<file path="src/rtl/sync_fifo_pkg.sv">
// sync_fifo_pkg: shared sizing helpers and default thresholds for
// sync_fifo_param and its storage sub-module.
//   ptr_w(depth)      : pointer width, at least 1 bit
//   cnt_w(depth)      : occupancy width, able to hold 0..depth
//   default_af(depth) : default almost-full threshold (depth-1)
//   thresh_ok(...)    : legal range check for both thresholds
package sync_fifo_pkg;

  localparam int unsigned DEFAULT_AE_THRESH = 1;

  function automatic int unsigned ptr_w(input int unsigned depth);
    return (depth > 1) ? $clog2(depth) : 1;
  endfunction

  function automatic int unsigned cnt_w(input int unsigned depth);
    return $clog2(depth + 1);
  endfunction

  function automatic int unsigned default_af(input int unsigned depth);
    return depth - 1;
  endfunction

  function automatic bit thresh_ok(input int unsigned depth,
                                   input int unsigned af,
                                   input int unsigned ae);
    return (af >= 1) && (af <= depth) && (ae <= depth - 1);
  endfunction

endpackage

</file>
<file path="src/rtl/fifo_mem.sv">
// fifo_mem: simple dual-port storage array, WIDTH x DEPTH.
// Synchronous write, asynchronous (combinational) read, no reset.
//   clk_i   : clock, rising edge
//   we_i    : write enable
//   waddr_i : write address
//   wdata_i : write data
//   raddr_i : read address
//   rdata_o : read data, mem[raddr_i]
module fifo_mem #(
  parameter int unsigned WIDTH = 8,
  parameter int unsigned DEPTH = 8,
  parameter int unsigned AW    = 3
) (
  input  logic             clk_i,
  input  logic             we_i,
  input  logic [AW-1:0]    waddr_i,
  input  logic [WIDTH-1:0] wdata_i,
  input  logic [AW-1:0]    raddr_i,
  output logic [WIDTH-1:0] rdata_o
);

  logic [WIDTH-1:0] mem_q [DEPTH];

  always_ff @(posedge clk_i) begin
    if (we_i) mem_q[waddr_i] <= wdata_i;
  end

  assign rdata_o = mem_q[raddr_i];

endmodule

</file>
<file path="src/rtl/sync_fifo_param.sv">
// sync_fifo_param: parametrised single-clock FIFO with programmable
// almost-full/almost-empty thresholds and overflow/underflow pulses.
//   clk, rst (async, active-high)
//   wr_en, wr_data            : write request / data
//   rd_en                     : read request (pop/ack in FWFT mode)
//   rd_data, rd_valid         : read data / valid
//   full, empty, almost_full, almost_empty, count : decodes of occupancy
//   overflow, underflow       : 1-cycle pulses for rejected requests
// Optional feature: define SYNC_FIFO_FWFT_EN for first-word-fall-through,
// otherwise reads are registered with 1-cycle latency.
module sync_fifo_param
  import sync_fifo_pkg::*;
#(
  parameter int unsigned WIDTH     = 8,
  parameter int unsigned DEPTH     = 8,
  parameter int unsigned AF_THRESH = default_af(DEPTH),
  parameter int unsigned AE_THRESH = DEFAULT_AE_THRESH
) (
  input  logic                    clk,
  input  logic                    rst,
  input  logic                    wr_en,
  input  logic [WIDTH-1:0]        wr_data,
  input  logic                    rd_en,
  output logic [WIDTH-1:0]        rd_data,
  output logic                    rd_valid,
  output logic                    full,
  output logic                    empty,
  output logic                    almost_full,
  output logic                    almost_empty,
  output logic [cnt_w(DEPTH)-1:0] count,
  output logic                    overflow,
  output logic                    underflow
);

  localparam int unsigned PW = ptr_w(DEPTH);
  localparam int unsigned CW = cnt_w(DEPTH);
  localparam logic [PW-1:0] PTR_LAST = PW'(DEPTH - 1);
  localparam logic [CW-1:0] CNT_FULL = CW'(DEPTH);
  localparam logic [CW-1:0] CNT_AF   = CW'(AF_THRESH);
  localparam logic [CW-1:0] CNT_AE   = CW'(AE_THRESH);

  if (WIDTH < 1 || DEPTH < 2) begin : g_bad_size
    $error("sync_fifo_param: WIDTH must be >= 1 and DEPTH >= 2");
  end
  if (!thresh_ok(DEPTH, AF_THRESH, AE_THRESH)) begin : g_bad_thresh
    $error("sync_fifo_param: AF_THRESH must be 1..DEPTH, AE_THRESH 0..DEPTH-1");
  end

  logic [PW-1:0]    wr_ptr_q, wr_ptr_d;
  logic [PW-1:0]    rd_ptr_q, rd_ptr_d;
  logic [CW-1:0]    count_q, count_d;
  logic             ovf_q, ovf_d;
  logic             unf_q, unf_d;
  logic             wr_acc, rd_acc;
  logic [WIDTH-1:0] mem_rdata;

  fifo_mem #(
    .WIDTH (WIDTH),
    .DEPTH (DEPTH),
    .AW    (PW)
  ) u_mem (
    .clk_i   (clk),
    .we_i    (wr_acc),
    .waddr_i (wr_ptr_q),
    .wdata_i (wr_data),
    .raddr_i (rd_ptr_q),
    .rdata_o (mem_rdata)
  );

  // Flags decode the registered count only.
  assign full         = (count_q == CNT_FULL);
  assign empty        = (count_q == '0);
  assign almost_full  = (count_q >= CNT_AF);
  assign almost_empty = (count_q <= CNT_AE);
  assign count        = count_q;
  assign overflow     = ovf_q;
  assign underflow    = unf_q;

  always_comb begin
    wr_acc   = wr_en && !full;
    rd_acc   = rd_en && !empty;
    wr_ptr_d = wr_ptr_q;
    rd_ptr_d = rd_ptr_q;
    count_d  = count_q;
    ovf_d    = wr_en && full;
    unf_d    = rd_en && empty;
    // Explicit wrap so non-power-of-2 depths work.
    if (wr_acc) wr_ptr_d = (wr_ptr_q == PTR_LAST) ? '0 : wr_ptr_q + PW'(1);
    if (rd_acc) rd_ptr_d = (rd_ptr_q == PTR_LAST) ? '0 : rd_ptr_q + PW'(1);
    case ({wr_acc, rd_acc})
      2'b10:   count_d = count_q + CW'(1);
      2'b01:   count_d = count_q - CW'(1);
      default: count_d = count_q;
    endcase
  end

  always_ff @(posedge clk or posedge rst) begin
    if (rst) begin
      wr_ptr_q <= '0;
      rd_ptr_q <= '0;
      count_q  <= '0;
      ovf_q    <= 1'b0;
      unf_q    <= 1'b0;
    end else begin
      wr_ptr_q <= wr_ptr_d;
      rd_ptr_q <= rd_ptr_d;
      count_q  <= count_d;
      ovf_q    <= ovf_d;
      unf_q    <= unf_d;
    end
  end

`ifdef SYNC_FIFO_FWFT_EN
  // Head word is always presented; rd_en only pops it.
  assign rd_data  = mem_rdata;
  assign rd_valid = !empty;
`else
  logic [WIDTH-1:0] rd_data_q, rd_data_d;
  logic             rd_valid_q, rd_valid_d;

  always_comb begin
    rd_data_d  = rd_acc ? mem_rdata : rd_data_q;
    rd_valid_d = rd_acc;
  end

  always_ff @(posedge clk or posedge rst) begin
    if (rst) begin
      rd_data_q  <= '0;
      rd_valid_q <= 1'b0;
    end else begin
      rd_data_q  <= rd_data_d;
      rd_valid_q <= rd_valid_d;
    end
  end

  assign rd_data  = rd_data_q;
  assign rd_valid = rd_valid_q;
`endif

endmodule

</file>
<file path="config.mk">
export PLATFORM = ihp-sg13g2
export DESIGN_NAME = sync_fifo_param
export DESIGN_NICKNAME = d
export VERILOG_FILES = /design/src/rtl/sync_fifo_pkg.sv /design/src/rtl/fifo_mem.sv /design/src/rtl/sync_fifo_param.sv
export SDC_FILE = /design/constraint.sdc
export NUM_CORES = 1
export LEC_CHECK = 0
export BUFFER_PORTS_ARGS = -buffer_cell sg13g2_buf_1
export CAP_MARGIN = 40
export CORE_UTILIZATION = 53
export CTS_CLUSTER_SIZE = 4
export DETAILED_ROUTE_END_ITERATION = 12
export PLACE_DENSITY = 0.82
export SYNTH_ARGS = -nofsm -noshare
export SYNTH_HDL_FRONTEND = slang
export SYNTH_SLANG_ARGS = --single-unit
</file>
<file path="constraint.sdc">
create_clock -name clk -period 1.1 [get_ports clk]
set_input_delay 0.22 -clock clk [delete_from_list [all_inputs] [get_ports clk]]
set_output_delay 0.22 -clock clk [all_outputs]
set_load 0.005 [all_outputs]
</file>
=== After elaboration in Yosys (flattened, before gate mapping) ===
Memory sizes are Yosys's and may differ from the RTL's. A register that Yosys moved wholly into a read port is not among the register bits.
Cells that the tools add are included.

* $add $sub $neg: 4
* Shift operators: 0
* Muxes and demuxes: 5
* Bitwise logic cells: 0
* $mul: 0
* Reduce and logical (&&, ||, !) cells: 8
* Eq/ne operators: 5
* Magnitude comparators: 2
* Divide/modulo/power cells: 0

{| class="wikitable"
|+ Operator list
! operator !! count
|-
| 4-bit case mux with 2 select lines || 1
|-
| 3-bit by 1-bit adder with 3-bit output (second input constant) || 2
|-
| 3-bit equality test (second input constant) || 2
|-
| 3-bit 2-to-1 mux || 2
|-
| 4-bit by 1-bit adder with 4-bit output (second input constant) || 1
|-
| 4-bit equality test (second input constant) || 1
|-
| 4-bit by 3-bit greater-or-equal comparator with 1-bit output (second input constant) || 1
|-
| 4-bit by 1-bit <= comparator with 1-bit output (second input constant) || 1
|-
| 1-bit logical AND || 4
|-
| 4-bit zero test || 1
|-
| 4-bit by 1-bit subtractor with 4-bit output (second input constant) || 1
|-
| 2-bit by 1-bit equality test with 1-bit output (second input constant) || 1
|-
| 2-bit equality test (second input constant) || 1
|-
| 1-bit zero test || 2
|-
| 1-bit 2-to-1 mux || 2
|-
| 2-bit nonzero test || 1
|}

* Logic and storage cells: 31
* Register bits after elaboration: 13
* Output and inout port bits: 19
* ROM bits: 0
* Bits in latches: 0
* Input port bits: 12
* Memories: 1
* Memory bits (writable): 64

{| class="wikitable"
|+ Memories
! memory !! depth !! bits a word !! read ports !! clocked after Yosys merged registers in !! write ports !! RTL line !! text
|-
| u_mem.mem_q || 8 || 8 || 1 || 1 || 1 || fifo_mem.sv:22 || <nowiki>logic [WIDTH-1:0] mem_q [DEPTH];</nowiki>
|}

=== Depth between registers and ports, before layout ===
Gate-level depths: netlist of run 1.

* Word-level depth: 5
* Mapped depth: 7
* Gate-level depth less buffers: 5

=== Hierarchy ===
Synthesis of run 1 repeated with hierarchy kept, for this count alone.

* Cell total of the unflattened synthesis: 269
* Area total of the unflattened synthesis: 7,223.1 um^2

{| class="wikitable"
|+ By module, submodules not included
! module !! sequential area each (um^2) !! cells an instance !! area each (um^2) !! times used
|-
| fifo_mem || 3,135.3 || 175 || 5,370.6 || 1
|-
| sync_fifo_param || 1,028.8 || 94 || 1,852.5 || 1
|}

=== Least setup slack after synthesis of run 1 ===
No wires, ideal clock.

* Path kind: register to register
* From: reg count_q[1] (netlist: count[1])
* To: mem u_mem.mem_q[0][0]
* Path buffers: 2
* Period minus slack after synthesis: 1,185 ps
* Library setup time: 122 ps
* Setup slack: -85 ps
* Cell stages (with the launch flop): 7
* Data arrival time: 1,063 ps
* Data required time: 978 ps
* Cell sequence: dfrbpq_1 -> buf_8 -> or2_2 -> o21ai_1 -> buf_4 -> nor4_2 -> mux2_1

* Longest elaborated chain between the ends: 5

{| class="wikitable"
|+ RTL lines
! element !! RTL line !! text
|-
| start, declared || sync_fifo_param.sv:51 || <nowiki>logic [CW-1:0] count_q, count_d;</nowiki>
|-
| start signal, assigned || sync_fifo_param.sv:107 || <nowiki>count_q <= count_d;</nowiki>
|-
| 4-bit equality test || sync_fifo_param.sv:71 || <nowiki>assign full = (count_q == CNT_FULL);</nowiki>
|-
| 1-bit zero test || sync_fifo_param.sv:80 || <nowiki>wr_acc = wr_en && !full;</nowiki>
|-
| 1-bit logical AND || sync_fifo_param.sv:80 ||
|-
| 1-bit 2-to-1 mux || fifo_mem.sv:25 || <nowiki>if (we_i) mem_q[waddr_i] <= wdata_i;</nowiki>
|-
| 1-bit 2-to-1 mux (implied by the code) || fifo_mem.sv:25 ||
|-
| end, declared || fifo_mem.sv:22 ||
|}

No other way between the ends.

=== Worst setup path after layout of run 1 ===
* From: reg count_q[1] (netlist: count[1])
* To: mem u_mem.mem_q[6][0]

Same word-level chain as after synthesis.

==> impl_metrics.yaml, run 1 <==
outcome:
  status: "finished, violations left"
  violations: "fanout limit, setup timing"
critical_path:
  cp.arrival_ps: 1360
  end_kind: "flop"
  crit_fanout: 8
  crit_family: "simple AND/OR/NAND/NOR gates"
  cpMaxStageDelayCell: "dfrbpq_2"
  start_kind: "flop"
  slowest_delay_ps: 220
  critPathKind: "reg -> reg"
  cp_num_buf_inv: 2
  path_cells: "or2_2, o21ai_1, buf_8, nor4_2, buf_8, mux2_1"
  critPathRequiredTime_ps: 1320
  cp_common_cell: "buf_8"
clocking:
  clk_latency_ps: 340
  ctsHtreeMaxLevel: 4
  cts_made_buffers: 17
  clkTransAtPathRegs_ps: 30
  clk_path_buf_depth: 2
  hold_buffers: 0
  cts_num_sinks: 85
  cts.root.buffer_cell: "buf_4"
  cts_tree: "done"
finish:
  fin_nets: 470
  multiInputGateArea_um2: 2810
  regArea_um2: 4170
  antenna_cells: 0
  drive_gt1_frac: 0.143
  utilization: 0.664
  final-instance-count-excl-fill: 467
  fillers: 595
  syn_to_final_growth_pct: 21.2
logic_synthesis:
  syn_area_per_cell_um2: 22.6
  netlist_instances: 319
  seq_area_frac_synth: 0.577
  ys_seq_elements: 85
  synth_cell_types: 27
  synth-warning-count: 1
  syn_area_um2: 7220
power_and_ir_drop:
  internal-power_mw: 9.58
  p_per_area_nw_per_um2: 1440
  p_leak_nw: 341
  power_frac_seq: 0.550
  power_mw: 12.6
  power.switching_mw: 2.99
  power_frac_comb: 0.296
  switching_share: 0.238
  clkPwrFrac: 0.154
  ir_drop_mv: 12.7
floorplan:
  dieArea_um2: 23000
  ios: 31
  taps: 0
  die_y_um: 152
  initial_core_util: 0.548
  die_x_um: 152
  core_area_um2: 13200
  placementRows: 30
timing:
  post-route-min-period_ps: 1140
  worstMarginPinSlew_ps: 243
  fmax_ghz: 0.874
  drv_slew: 0
  fin_ws_ps: -44.5
  finClkSkew_ps: 4.24
  maxSlewHeadroom: 0.903
  fin_crit_sh: 1.04
  setup_viol: 34
  hold_viol: 0
  drv_fanout: 1
  rsz0062_at_grt: "yes"
  final.setup.tns_ps: -953
place:
  pre_cts_slack_ps: -20.0
  gp_congestion: 0.483
  dp_cells: 433
  dp_hpwl_um: 9050
  numPortBuffers: 30
global_routing:
  gr-usage-all-layers: 0.0785
  grt-ovfl-total: 0
  grt_first_pass_wirelength_um: 20000
  grt_pass1_vias: 2795
  grt_max_degree: 17
  antenna_found_initial: 0
detailed_routing:
  drt-pass1-iter-count: 4
  route.metal3.wl_um: 5260
  route.vias.total: 2764
  drtIter0Drc: 152
  wl_metal2_um: 6900
  ant_nets: 0
  dr_wl_metal4_um: 412
  viasPerCell: 5.92
  drc: 0
  top_layer: "Metal5"
  routed_wl_um: 12600
  wl_per_cell_um: 27.0
worst_hold_path:
  hold_path_class: "in -> reg"
run:
  maxCapViolations: 0
## area by class of cell
class	count	area share
Timing Repair Buffer	80	0.0936
Multi-Input combinational cell	205	0.321
Tie cell	64	0.0531
Sequential cell	85	0.477
Clock inverter	11	0.00685
Inverter	5	0.00311
Clock buffer	17	0.0448
## metal layers
layer,up-vias,track usage
Metal1,1427,-
Metal2,1251,0.214
Metal3,83,0.113
Metal4,3,0
Metal5,-,0
## Yosys cell counts
master	instances	area (um^2)
a21oi_2	1	14.5
nand2_1	12	87.1
tiehi	1	7.26
buf_8	3	70.8
a21oi_1	1	9.07
mux2_1	65	1180
and2_1	2	18.1
buf_2	6	54.4
buf_4	2	29.0
nor3_1	1	9.07
nand3_1	2	18.1
inv_1	5	27.2
mux4_1	8	305
xnor2_1	8	116
nand2b_1	35	318
nor4_1	1	10.9
nor2_1	5	36.3
and3_1	1	12.7
or2_2	1	10.9
o21ai_1	44	399
a21o_1	1	12.7
nor2b_1	4	36.3
dfrbpq_1	85	4160
nor4_2	4	87.1
nand4_1	5	54.4
buf_1	12	87.1
a22oi_1	4	43.4
## stage by stage
step | area [um^2] | hold slack, ps
2_1_floorplan | 7680 | 270
3_3_place_gp | 8120 | 270
3_5_place_dp | 8120 | 283
4_1_cts | 8670 | 152
5_1_grt | 8750 | 111
6_report | 8750 | 118
## kinds of logic after synthesis
group,after synthesis,share of synthesized area
multiplexers,73,0.206
AND/OR/NAND/NOR,73,0.0968
buffers and inverters,28,0.0372
XOR/XNOR,8,0.0161
other,1,0.00101
flip-flops,85,0.577
AO/OA/AOI/OAI,51,0.0663
## placed cells by master, fill, tap and decap left out, drive strengths merged
cell / n
buf: 97
dfrbpq: 85
mux2: 65
tiehi: 64
o21ai: 44
nand2b: 35
inv: 16
nand2: 12
mux4: 8
xnor2: 8
nor4: 5
nor2: 5
nand4: 5
a22oi: 4
nor2b: 4
nand3: 2
and2: 2
a21oi: 2
or2: 1
nor3: 1
a21o: 1
and3: 1
## worst register-to-register path: cells and delay by family (launching register included)
kind,cells,stage delay [ps]
mux,1,170
buf+inv,2,260
simple gates,2,270
compound gates,1,110
flops,1,220
## repair_timing
action,4_1_cts,5_1_grt
gates resized for setup,15,13
setup buffers,4,3
endpoints found under the setup margin,29,76
pin swaps,4,4
## power by group through the flow
stage	Combinational (mW)	Clock, mW	Sequential [mW]
floorplan	2.77	0	6.63
global placement	3.34	0	6.87
detailed placement	3.47	0	6.94
CTS	3.61	1.96	6.90
global route	4.07	2.10	7.03
finish	3.72	1.94	6.91
## state kept, by name (all words and copies together), names as in the netlist
register	flops
count	4
overflow	1
rd_data	8
rd_ptr_q	3
rd_valid	1
u_mem.mem_q	64
underflow	1
wr_ptr_q	3
## path summary, 6_finish.rpt
path / start / end / slack [ps] / cells after the start
max reg2reg: count[1]$_DFFE_PP0P_ / u_mem.mem_q[6][0]$_DFFE_PP_ / -40 / 6
max: count[1]$_DFFE_PP0P_ / u_mem.mem_q[6][0]$_DFFE_PP_ / -40 / 6
max in group asynchronous: rst / rd_ptr_q[2]$_DFFE_PP0P_ / 600 / 3
min reg2reg: rd_data[7]$_DFFE_PP0P_ / rd_data[7]$_DFFE_PP0P_ / 290 / 2
min: rd_en / rd_ptr_q[0]$_DFFE_PP0P_ / 120 / 3
min in group asynchronous: rst / rd_valid$_DFF_PP0_ / 270 / 2
(Power assumes the default switching activity.)
==> run 2: changes to the inputs <==
--- a/config.mk
+++ b/config.mk
@@ -7,7 +7,8 @@
 export LEC_CHECK = 0
 export BUFFER_PORTS_ARGS = -buffer_cell sg13g2_buf_1
 export CAP_MARGIN = 40
-export CORE_UTILIZATION = 53
+export CORE_MARGIN = 24
+export CORE_UTILIZATION = 55
 export CTS_CLUSTER_SIZE = 4
 export DETAILED_ROUTE_END_ITERATION = 12
 export PLACE_DENSITY = 0.82
==> constraint.sdc (replaced) <==
create_clock -name clk -period 1.5 [get_ports clk]
set_input_delay 0.3 -clock clk [delete_from_list [all_inputs] [get_ports clk]]
set_output_delay 0.3 -clock clk [all_outputs]
set_load 0.005 [all_outputs]
==> impl_metrics.yaml, run 2 (synthesis gave the netlist of run 1 again) <==
place:
  dp_hpwl_um: 8300
  numPortBuffers: 30
  pre_cts_slack_ps: 153
  dpl_cell_area_um2: 7930
  gp_congestion: 0.526
finish:
  fillers: 571
  drive_gt1_frac: 0.0662
  layout_common_cells: "85 x dfrbpq_1, 65 x mux2_1, 64 x tiehi"
  syn_to_final_growth_pct: 16.1
  finalInstanceArea_um2: 8380
  regArea_um2: 4160
  largest_reg_flops: 64
  largest-register: "u_mem.mem_q"
  multiInputGateArea_um2: 2780
  antenna_cells: 0
  layout_commonest_cell: "dfrbpq_1"
  fin_nets: 456
global_routing:
  grt_max_degree: 17
  gr-usage-all-layers: 0.0618
  antenna_found_initial: 0
  grt-ovfl-total: 0
  grt_pass1_vias: 2787
  grt_first_pass_wirelength_um: 18400
clocking:
  clk_latency_ps: 330
  clk_path_buf_depth: 2
  cts_num_sinks: 85
  postCtsResizedCells: 0
  ctsHtreeMaxLevel: 4
  hold_buffers: 0
  cts.root.buffer_cell: "buf_4"
  clkTransAtPathRegs_ps: 30
  cts_tree: "done"
  cts_made_buffers: 17
  post-cts-setup-buffer-count: 0
detailed_routing:
  drt-pass1-iter-count: 4
  route.metal3.wl_um: 5180
  ant_nets: 0
  wl_metal2_um: 5880
  wl_per_cell_um: 25.1
  drc: 0
  drtIter0Drc: 148
  route.vias.total: 2609
  viasPerCell: 5.76
  routed_wl_um: 11400
  dr_wl_metal4_um: 313
power_and_ir_drop:
  power_frac_comb: 0.274
  p_per_area_nw_per_um2: 1060
  internal-power_mw: 6.78
  switching_share: 0.235
  power.switching_mw: 2.08
  ir_drop_mv: 12.5
  p_leak_nw: 314
  power_frac_seq: 0.567
  clkPwrFrac: 0.159
timing:
  drv_slew: 0
  fin_crit_sh: 0.909
  rsz0062_at_grt: "no"
  fmax_ghz: 0.734
  setup_viol: 0
  finClkSkew_ps: 2.99
  final.setup.tns_ps: 0
  maxSlewHeadroom: 0.843
  hold_viol: 0
  drv_fanout: 1
  post-route-min-period_ps: 1360
  worstMarginPinSlew_ps: 395
  fin_ws_ps: 137
critical_path:
  crit_fanout: 6
  cp.arrival_ps: 1060
  end_kind: "output port"
  critPathKind: "reg -> out"
  start_kind: "flop"
  critPathRequiredTime_ps: 1200
floorplan:
  core_area_um2: 12500
  taps: 0
  ios: 31
  dieArea_um2: 26400
  initial_core_util: 0.576
  placementRows: 29
  die_y_um: 163
  die_x_um: 163
run:
  maxCapViolations: 0
worst_hold_path:
  hold_path_class: "in -> reg"
outcome:
  violations: "fanout limit"
  status: "finished, violations left"
==> run 2: cell count changes in the layout (fill, tap and decap cells not counted), sizes merged <==
cell  delta
buf     -14
==> run 2: cell type report <==
type                    instances  area share
clock buffers                  17      0.0468
clock inverters                11     0.00715
inverters                       5     0.00325
multi-input cells             205       0.332
flip-flops and latches         85       0.497
tie cells                      64      0.0554
repair buffers                 66      0.0587
==> run 2: power groups by stage <==
stage | clock (mW) | sequential, mW | combinational, mW
after floorplan | 0 | 4.86 | 2.03
after global placement | 0 | 5.03 | 2.35
after detailed placement | 0 | 5.05 | 2.42
after CTS | 1.43 | 5.03 | 2.45
after global routing | 1.53 | 5.12 | 2.68
final | 1.41 | 5.02 | 2.43
==> run 2: worst paths after layout <==
check | depth (start not counted) | startpoint | end | slack [ps]
max | 4 | count[0]$_DFFE_PP0P_ | almost_full | 140
min | 3 | wr_en | overflow$_DFF_PP0_ | 230
max reg2reg | 6 | count[0]$_DFFE_PP0P_ | u_mem.mem_q[7][4]$_DFFE_PP_ | 190
min reg2reg | 2 | rd_data[1]$_DFFE_PP0P_ | rd_data[1]$_DFFE_PP0P_ | 280
max in group asynchronous | 5 | rst | rd_data[6]$_DFFE_PP0P_ | 790
min in group asynchronous | 2 | rst | rd_data[5]$_DFFE_PP0P_ | 270
==> run 2: worst max-delay path, stage by stage (launching register included) <==
cell and delay, ps:
dfrbpq_1 230, buf_1 160, and2_1 150, a21o_1 120, buf_1 80
==> run 2: stage by stage <==
step	utilization	total power, mW	hold WS, ps	std cells
final	0.669	8.86	233	453
after CTS	0.669	8.91	222	453
after global placement	0.632	7.38	269	424
after global routing	0.669	9.33	234	453
after detailed placement	0.633	7.48	276	425
after floorplan	-	6.89	270	382
==> run 2: per-layer routing <==
layer / global-route usage / vias to the layer above / share of wire
Metal2: 0.153 / 1160 / 0.52
Metal1: - / 1391 / -
Metal4: 0.000172 / 0 / 0.028
Metal3: 0.100 / 58 / 0.46
Metal5: 0 / - / 0
==> run 3: changes to the inputs <==
--- a/config.mk
+++ b/config.mk
@@ -14,4 +14,5 @@
 export PLACE_DENSITY = 0.82
 export SYNTH_ARGS = -nofsm -noshare
 export SYNTH_HDL_FRONTEND = slang
+export SYNTH_HIERARCHICAL = 1
 export SYNTH_SLANG_ARGS = --single-unit
==> impl_metrics.yaml, run 3 <==
global_routing:
  gr-usage-all-layers: 0.0601
  metal3_usage: 0.0956
  busiest_layer: "Metal2"
  antenna_found_initial: 0
  grt_pass1_vias: 2508
  grt_max_degree: 17
  grt-ovfl-total: 0
  use_metal4: 0
  use_metal2: 0.151
  grt_first_pass_wirelength_um: 17400
timing:
  finClkSkew_ps: 5.89
  rsz0062_at_grt: "no"
  post-route-min-period_ps: 1360
  finalHoldWorstSlack_ps: 193
  fin_ws_ps: 135
  maxSlewHeadroom: 0.865
  final.setup.tns_ps: 0
  fin_crit_sh: 0.910
  drv_fanout: 1
  fmax_ghz: 0.733
  drv_slew: 0
  worstMarginPinSlew_ps: 338
  hold_viol: 0
  setup_viol: 0
place:
  pre_cts_slack_ps: 175
  dpl_cell_area_um2: 7820
  dp_hpwl_um: 8160
  dp_cells: 368
  gp_congestion: 0.510
  numPortBuffers: 30
finish:
  fin_nets: 399
  largest-register: "u_mem/mem_q"
  utilization: 0.660
  syn_to_final_growth_pct: 14.5
  final-instance-count-excl-fill: 396
  layout_common_cells: "85 x dfrbpq_1, 79 x mux2_1, 64 x tiehi"
  drive_gt1_frac: 0.0884
  largest_reg_flops: 64
  fillers: 551
  antenna_cells: 0
  finalInstanceArea_um2: 8270
  layout_commonest_cell: "dfrbpq_1"
logic_synthesis:
  yosysTopAreaCell: "dfrbpq_1"
  synth-xor-area-share: 0.0161
  syn_area_per_cell_um2: 26.9
  synth_top_area_frac: 0.576
  muxShareOfSynthArea: 0.286
  netlist_instances: 269
  seq_area_frac_synth: 0.576
  synth-compound-area-share: 0.0186
  synth.area.top_cells: "dfrbpq_1 58%, mux2_1 20%, mux4_1 8.4%"
  yosysMostFrequentCell: "dfrbpq_1"
  ys_seq_elements: 85
  synthTopCellsByCount: "85 x dfrbpq_1, 79 x mux2_1, 16 x mux4_1"
  synth_comb_area_leader: "multiplexers"
  synth-warning-count: 4
  synth_cell_types: 32
  syn_area_um2: 7220
  yosys_most_used_dff: "dfrbpq_1"
  synth_simple_gate_area_frac: 0.0661
outcome:
  status: "finished, violations left"
  violations: "fanout limit"
clocking:
  clk_path_buf_depth: 2
  cts.root.buffer_cell: "buf_4"
  postCtsResizedCells: 0
  ctsHtreeMaxLevel: 4
  cts_made_buffers: 17
  cts_tree: "done"
  clk_latency_ps: 340
  clkTransAtPathRegs_ps: 30
  post-cts-setup-buffer-count: 0
  cts_num_sinks: 85
  hold_buffers: 0
critical_path:
  end_kind: "output port"
  start_kind: "flop"
  crit_fanout: 8
  critPathRequiredTime_ps: 1200
  critPathKind: "reg -> out"
  cp.arrival_ps: 1060
detailed_routing:
  viasPerCell: 5.90
  ant_nets: 0
  routed_wl_um: 11300
  wl_per_cell_um: 28.4
  drtIter0Drc: 110
  drc: 0
  drt-pass1-iter-count: 4
  route.vias.total: 2335
floorplan:
  core_area_um2: 12500
  die_y_um: 163
  ios: 31
  dieArea_um2: 26400
  placementRows: 29
  die_x_um: 163
  taps: 0
  initial_core_util: 0.577
power_and_ir_drop:
  p_per_area_nw_per_um2: 1070
  p_leak_nw: 323
  power_mw: 8.86
  ir_drop_mv: 12.3
run:
  maxCapViolations: 0
worst_hold_path:
  hold_path_class: "in -> reg"
run 3: cell types whose count changed in the layout (fill, tap and decap cells not counted), moves of 4 or more:
cell	previous run	this run
and2_1	2	6
buf_1	59	46
mux2_1	65	79
mux4_1	8	16
nand2_1	12	4
nand2b_1	35	4
nand2b_2	0	5
nor2_2	0	5
o21ai_1	44	2
run 3: worst max-delay path, cell delays in order (launching register included):
cell,delay (ps)
dfrbpq_1,200
buf_1,160
and2_1,170
a21o_1,120
buf_1,70
run 3: cell families (layout without fill, tap and decap cells):
logic type             after synthesis  after routing
AND/OR/NAND/NOR                     48             48
other                                1             64
multiplexers                        96             96
AO/OA/AOI/OAI                       12             12
XOR/XNOR                             8              8
buffers and inverters               19             83
flip-flops                          85             85
run 3: metal layers:
metal	routed length [um]	vias up
Metal2	6230	1081
Metal3	4980	18
Metal4	51	0
Metal5	0	-
Metal1	-	1236
run 3: area by class of cell:
type	instances	area (um^2)	share of cell area
Clock buffer	17	392	0.0474
Clock inverter	11	59.9	0.00724
Inverter	5	27.2	0.00329
Multi-Input combinational cell	164	2790	0.338
Sequential cell	85	4160	0.504
Tie cell	64	464	0.0562
Timing Repair Buffer	50	370	0.0448
run 3: path summary, 6_finish.rpt:
path,start,to,slack (ps),cells after the start
max in group asynchronous,rst,wr_ptr_q[0]$_DFFE_PP0P_,910,3
min in group asynchronous,rst,rd_ptr_q[2]$_DFFE_PP0P_,290,2
worst max-delay path,count[1]$_DFFE_PP0P_,almost_full,140,4
worst min register to register,rd_data[2]$_DFFE_PP0P_,rd_data[2]$_DFFE_PP0P_,320,1
worst max register to register,count[2]$_DFFE_PP0P_,u_mem/mem_q[7][6]$_DFFE_PP_,160,6
worst min-delay path,rd_en,underflow$_DFF_PP0_,190,2
run 3: report_power, final:
| group | switching, mW | total (mW) | internal [mW] |
|---|---|---|---|
| clock network | 0.581 | 1.41 | 0.826 |
| registers | 0.448 | 5.03 | 4.59 |
| logic | 0.867 | 2.42 | 1.55 |
